**src/rtl/icache_responder.sv**
```systemverilog
// Direct-mapped instruction cache that answers line requests from the fetch
// queue. Hits return in two cycles. Misses refill through a single-outstanding
// memory port. A redirect abort cancels the response, but a memory transfer
// that is already in flight is always allowed to finish and fill its line.
module icache_responder #(
  parameter int NUM_LINES = 16
) (
  input  logic         clk,
  input  logic         rst,
  input  logic [31:0]  pc_in,
  input  logic         cache_rd_en,
  input  logic         cache_abort,
  output logic         ready,
  output logic [127:0] dout,
  output logic         dout_valid,
  output logic         mem_rd_en,
  output logic [31:0]  mem_addr,
  input  logic [127:0] mem_data,
  input  logic         mem_valid
);

  localparam int INDEX_W = $clog2(NUM_LINES);
  localparam int TAG_W   = 28 - INDEX_W;

  typedef enum logic [2:0] {
    S_IDLE,
    S_LOOKUP,
    S_MISS_REQ,
    S_MISS_WAIT,
    S_DRAIN
  } state_t;

  state_t               r_state;
  state_t               w_next_state;

  // Only the line address is kept; the byte offset is never used.
  logic [27:0]          r_req_line;
  logic [NUM_LINES-1:0] r_valid;
  logic [127:0]         r_data [NUM_LINES];
  logic [TAG_W-1:0]     r_tag  [NUM_LINES];
  logic [127:0]         r_dout;
  logic                 r_dout_valid;

  logic [INDEX_W-1:0]   w_idx;
  logic [TAG_W-1:0]     w_tag;
  logic                 w_hit;
  logic                 w_accept;
  logic                 w_fill;
  logic                 w_respond;
  logic [127:0]         w_resp_data;
  logic                 w_unused_pc_offset;

  assign w_idx              = r_req_line[INDEX_W-1:0];
  assign w_tag              = r_req_line[27:INDEX_W];
  assign w_hit              = r_valid[w_idx] && (r_tag[w_idx] == w_tag);
  assign w_unused_pc_offset = ^pc_in[3:0];

  assign ready      = (r_state == S_IDLE);
  assign mem_rd_en  = (r_state == S_MISS_REQ) && !cache_abort;
  assign mem_addr   = {r_req_line, 4'b0000};
  assign dout       = r_dout;
  assign dout_valid = r_dout_valid;

  // Next-state, request acceptance, fill and response decisions.
  always_comb begin
    // NOTE: every signal gets a default before the case so no path can infer a latch.
    w_next_state = r_state;
    w_accept     = 1'b0;
    w_fill       = 1'b0;
    w_respond    = 1'b0;
    w_resp_data  = mem_data;
    case (r_state)
      S_IDLE: begin
        if (cache_rd_en && !cache_abort) begin
          w_accept     = 1'b1;
          w_next_state = S_LOOKUP;
        end
      end
      S_LOOKUP: begin
        if (cache_abort) begin
          w_next_state = S_IDLE;
        end else if (w_hit) begin
          w_respond    = 1'b1;
          w_resp_data  = r_data[w_idx];
          w_next_state = S_IDLE;
        end else begin
          w_next_state = S_MISS_REQ;
        end
      end
      S_MISS_REQ: begin
        w_next_state = cache_abort ? S_IDLE : S_MISS_WAIT;
      end
      S_MISS_WAIT: begin
        if (mem_valid) begin
          w_fill       = 1'b1;
          w_respond    = !cache_abort;
          w_next_state = S_IDLE;
        end else if (cache_abort) begin
          w_next_state = S_DRAIN;
        end
      end
      S_DRAIN: begin
        if (mem_valid) begin
          w_fill       = 1'b1;
          w_next_state = S_IDLE;
        end
      end
      default: w_next_state = S_IDLE;
    endcase
  end

  // Control state, request address, valid bits and the registered response.
  always_ff @(posedge clk) begin
    // NOTE: sequential state uses non-blocking assignments so every register samples pre-edge values.
    if (rst) begin
      r_state      <= S_IDLE;
      r_req_line   <= '0;
      r_valid      <= '0;
      r_dout       <= '0;
      r_dout_valid <= 1'b0;
    end else begin
      r_state      <= w_next_state;
      r_dout_valid <= w_respond;
      if (w_accept) r_req_line <= pc_in[31:4];
      if (w_fill) r_valid[w_idx] <= 1'b1;
      if (w_respond) r_dout <= w_resp_data;
    end
  end

  // Data and tag storage written on every line fill.
  always_ff @(posedge clk) begin
    // NOTE: the arrays are not reset; the cleared valid bits already mark every line empty.
    if (!rst && w_fill) begin
      r_data[w_idx] <= mem_data;
      r_tag[w_idx]  <= w_tag;
    end
  end

endmodule

```
**config.mk**
```make
export PLATFORM = asap7
export DESIGN_NAME = icache_responder
export DESIGN_NICKNAME = d
export VERILOG_FILES = /design/src/rtl/icache_responder.sv
export SDC_FILE = /design/constraint.sdc
export NUM_CORES = 2
export LEC_CHECK = 0
export BUFFER_PORTS_ARGS = -buffer_cell BUFx4_ASAP7_75t_R
export CAP_MARGIN = 20
export CORE_MARGIN = 1.2
export CORE_UTILIZATION = 30
export CORNER = WC
export DETAILED_ROUTE_END_ITERATION = 6
export SETUP_SLACK_MARGIN = 2.0
export SYNTH_ARGS = -nofsm -noshare
export SYNTH_HDL_FRONTEND = slang
export SYNTH_SLANG_ARGS = --single-unit
```
**constraint.sdc**
```tcl
# times in ps, capacitances in fF
create_clock -name clk -period 830 [get_ports clk]
set_input_delay 41.5 -clock clk [delete_from_list [all_inputs] [get_ports clk]]
set_output_delay 41.5 -clock clk [all_outputs]
set_load 10 [all_outputs]
```
# Word-level counts from Yosys, hierarchy flattened
# Memories as Yosys holds them, arrays and structs flattened. A register that Yosys moved wholly into a read port is not among the register bits.
# Cells that the tools add are included.
# totals
elab_cells	57
reg_bits	176
n_memories	2
in_bits	165
ramBits	2432
# memory_table
name	words	width	rd	rd_clocked_by_memory_dff	write_ports	line	text
r_data	16	128	1	1	1	39	logic [127:0] r_data [NUM_LINES];
r_tag	16	24	1	1	1	40	logic [TAG_W-1:0] r_tag [NUM_LINES];
# op_classes
bitwise	1
mux	29
n_reduce_logical	10
n_lt_le_gt_ge	2
eq_ne	8
# ops
cell	count
128-bit 2-to-1 mux	3
24-bit == test	1
4-bit 2-to-1 mux	4
16-bit bitwise OR	1
3-bit one-hot mux with 5 select lines	1
3-bit 2-to-1 mux	4
1-bit 2-to-1 mux	11
3-bit by 2-bit == test with 1-bit output (second input constant)	2
2-bit 2-to-1 mux	3
1-bit logical AND	5
4-bit by 5-bit less-than comparator with 1-bit output (second input constant)	1
1-bit binary-select mux with 4-bit select	1
1-bit demux with 4-bit select	1
4-bit by 1-bit >= comparator with 1-bit output (second input constant)	1
3-bit by 1-bit == test with 1-bit output (second input constant)	1
3-bit == test (second input constant)	1
3-bit zero test	1
3-bit != test (second input constant)	1
3-bit AND reduction	1
1-bit zero test	2
2-bit by 1-bit != test with 1-bit output (second input constant)	1
2-bit != test (second input constant)	1
1-bit one-hot mux with 2 select lines	1
2-bit OR reduction	1

# Longest topological paths before layout
# depth
word_depth	6
mapped_depth	17

# Least setup slack after synthesis
# No wires, ideal clock.
# synth_timing
kind	reg2reg
from	register with a tool-made name
to	register r_dout[43], in the netlist dout[43]
required_ps	821.8
setup_time_ps	8.2
path_buffers	6
path_stages_with_launch	16
setup_slack_ps	63.6
arrival_ps	758.2
period_less_slack_ps	766.4
path_cell_list	DFFHQNx1 -> BUFx6f -> BUFx3 -> OA211x2 -> OR3x1 -> AOI22x1 -> XNOR2x2 -> OR5x1 -> OR5x1 -> NOR3x1 -> BUFx3 -> NAND2x2 -> BUFx6f -> BUFx4f -> OA211x2 -> BUFx3
# synth_rtl
element	line	text
end signal: assignment	126	if (w_respond) r_dout <= w_resp_data;
end: declaration	41	logic [127:0] r_dout;

==> results.cfg <==
[outcome]
status = complete, but fails checks
violations = setup timing

[synthesis]
syn-cell-area_um2 = 1767
synth_cells = 14305
ys_ff_latch = 2612
most_common_flop_cell_mapped_by_yosys = DFFHQNx1
yosysWarningCount = 1
ys_seq_area_share_pct = 43.09
synth_cell_types = 36
syn_avg_cell_area_um2 = 0.1236
asyncSetResetFlopFracSynth_pct = 0

[timing]
timing.clock.skew_ps = 25.63
final-setup-viol-count = 129
grt_setup_unrepaired = yes
drv_slew = 0
period_share_pct = 107.3
finalHoldViolations = 0
tns_ps = -5536
relative_slew_slack_pct = 2.279
period_needed_ps = 890.3
postLayoutSetupSlackWorst_ps = -60.26
worst_pin_slew_ps = 312.7
clock.fmax_ghz = 1.123

[global_route]
remaining_global_route_overflow = 0
grt_pass1_vias = 109741
grt_pass1_wl_um = 73100
grt_max_degree = 86
track_usage_pct = 9.569

[power]
ir_worst_vdd_v = 0.002272
total_leakage_power_nw = 26540
power-per-cell-area_nw_per_um2 = 4377

[clocking]
cts_buffers = 156
path_clk_slew_ps = 24
tritoncts = done
clock_tree.root_cell = BUFx16f
cts_buffer_depth = 4
htreeDepth = 4
clock_latency_at_the_later_pin_of_the_worst_skew_pair_ps = 179
clock-sinks = 2612

[placed_design]
detailedPlacementHpwl_um = 30830
detailedPlace.worstSlack_ps = -52.73
globalplace.congestion = 0.5622
post_dp_cell_area_um2 = 1767
dpl.cell_count = 14573
placement.io_buffers = 319

[floorplanning]
initial_utilization_pct = 30.16
core.rowCount = 283
floorplan.die_area_um2 = 6266
i_o_pin_count = 328
fp.dieH_um = 79.16
floorplan.die.width_um = 79.16
placeableCoreArea_um2 = 5859

[routing]
postRouteAntennaNets = 0
drt-pass1-iter-count = 5
detail_route.wl_per_cell_um = 3.366
detail_route.wirelength_um = 52630
detailed_route_drc_error_count = 0
detailedRoute.firstIterationViolations = 3516
drt-vias-per-instance = 8.441
num_vias = 131979

[setup_path]
worst_setup_path_start_kind = flip-flop
cp-end-kind = flip-flop
timing.critical_path.required_ps = 980
arrival_time_of_data_at_the_critical_path_endpoint_ps = 1040
worstReg2RegEnd = dout[81]$_SDFFE_PP0P_
minimum_setup_slack_among_reg_to_reg_paths_ps = -60
r2r_cells = 17
crit_path_class = flip-flop to flip-flop
cp_max_fo = 7

[hold_path]
worst_hold_path.num_cells = 5
holdCritStartpoint = mem_data[53]
min_path_type = primary input to flip-flop
worstHoldEndpoint = r_data[5][53]$_DFFE_PP_

[finish]
finish.instance_area_um2 = 1918
final.fill_count = 26549
finish.net_count = 14686
final_layout_size_suffix_gt1_share_pct = 26.98
syn2layout_area_growth_pct = 8.532
final_core_util_pct = 32.74
antenna_cells = 0
final_cell_count_no_fill = 15635

[flow_run]
timing.max_cap.violations = 0
## where the power goes
part	leakage, nW	switching (mW)	internal [mW]
clock	1820	1.13	1.67
sequential	7780	0.150	3.32
combinational	16900	1.00	1.09
total	26500	2.28	6.09
## layout make-up
class	instances	area [um^2]	share of cell area [%]
Tie cell	4	0.1750	0.009121
Sequential cell	2612	761.8	39.71
Timing Repair Buffer	1585	147.0	7.662
Tap cell	993	28.96	1.510
Inverter	1190	52.27	2.725
Multi-Input combinational cell	8972	841.3	43.86
Clock inverter	42	8.690	0.4530
Clock buffer	237	78.09	4.071
## flip-flops by register name, summed over array words and instances (netlist names), named ones only
| name | flops |
|---|---|
| r_tag | 384 |
| dout_valid | 1 |
| r_data | 2048 |
| r_valid | 16 |
| dout | 128 |
| r_state | 3 |
| r_req_line | 28 |
## cell families after synthesis
family	after synthesis	share of synthesized area [%]
buf+inv	2720	9.330
simple gates	4196	20.83
other cells	1	0.002475
flops	2612	43.09
xor+xnor	7	0.06352
compound gates	4769	26.68
## routing by layer
| metal | up-vias | share of wire (%) | track usage [%] | wire, um |
|---|---|---|---|---|
| M1 | 48252 | - | - | - |
| M5 | 2 | 2.1 | 1.365 | 1098 |
| M4 | 647 | 9.7 | 1.682 | 5117 |
| M3 | 8144 | 48 | 19.63 | 25270 |
| M7 | - | 0 | 0 | 0 |
| M6 | 0 | 0.0038 | 0 | 2 |
| M2 | 74934 | 40 | 23.65 | 21140 |
## worst max-delay path, stage by stage (launching register included)
cell	delay (ps)
DFFHQNx3	120
BUFx6f	41
BUFx12f	28
NOR2x1	37
BUFx6f	40
BUFx3	34
AOI22x1	22
AND4x1	36
OR4x1	54
OR4x1	75
OR5x1	72
BUFx3	37
NOR3x2	31
BUFx12f	39
BUFx6f	36
BUFx4	58
AO221x1	38
OA211x2	39
## synthesized netlist by cell type, types with 55 or more instances
cell	count	area share, %
OR3x1	259	1.3
AO21x1	2835	14
AND3x1	953	4.7
INVx1	1190	2.9
BUFx2	1466	6.0
AND2x2	329	1.6
BUFx3	55	0.27
OA211x2	1091	7.2
DFFHQNx1	2612	43
OAI21x1	80	0.53
AO221x1	118	0.97
OR2x2	77	0.38
NAND2x1	1224	6.1
OA21x2	552	3.2
NOR2x1	1310	6.5
## through the flow
step,hold WS (ps),power (mW)
finish,33.53,8.396
global route,19.01,8.582
CTS,0.2548,8.383
detailed placement,80.44,5.599
global placement,79.76,5.600
floorplan,34.50,5.279
## worst max-delay path by stage
stage / from / to / slack (ps) / cells after the start
final: flip-flop / dout[81]$_SDFFE_PP0P_ / -60 / 17
after global routing: flip-flop / dout[48]$_SDFFE_PP0P_ / -66 / 17
after CTS: flip-flop / dout[57]$_SDFFE_PP0P_ / -44 / 16
after detailed placement: flip-flop / dout[53]$_SDFFE_PP0P_ / -53 / 14
after global placement: flip-flop / dout[48]$_SDFFE_PP0P_ / -54 / 14
after floorplan: flip-flop / dout[43]$_SDFFE_PP0P_ / 64 / 15
## placed cells by master (no fill, tap or decap), types with 6 or more instances in the layout
cell type / instances
BUFx24: 145
OA21x2: 552
INVx3: 16
OAI21x1: 80
BUFx16f: 19
AOI221x1: 9
OR4x1: 21
OA222x2: 7
BUFx3: 89
NAND2x1: 1224
OA211x2: 1091
BUFx2: 934
OR2x2: 77
AND4x1: 11
XNOR2x2: 7
BUFx5: 102
AO32x1: 10
BUFx12f: 32
BUFx4: 321
INVx1: 1185
AO221x1: 118
AND2x2: 324
DFFHQNx1: 2608
BUFx6f: 124
AOI211x1: 8
BUFx4f: 33
BUFx10: 23
AO22x1: 9
AND3x1: 953
INVx5: 6
AOI21x1: 26
OR3x1: 259
AO21x1: 2835
NOR2x1: 1310
OR5x1: 6
OA33x2: 8
AOI22x1: 10
## repair_timing
action                                   CTS  global route
gates resized for setup                   41            45
cloned                                     3             9
pin swaps                                 11            11
hold buffers                             745             0
endpoints found under the setup margin   130           130
endpoints found under the hold margin   2220             0
setup buffers                             12            11
(Power assumes the default switching activity.)
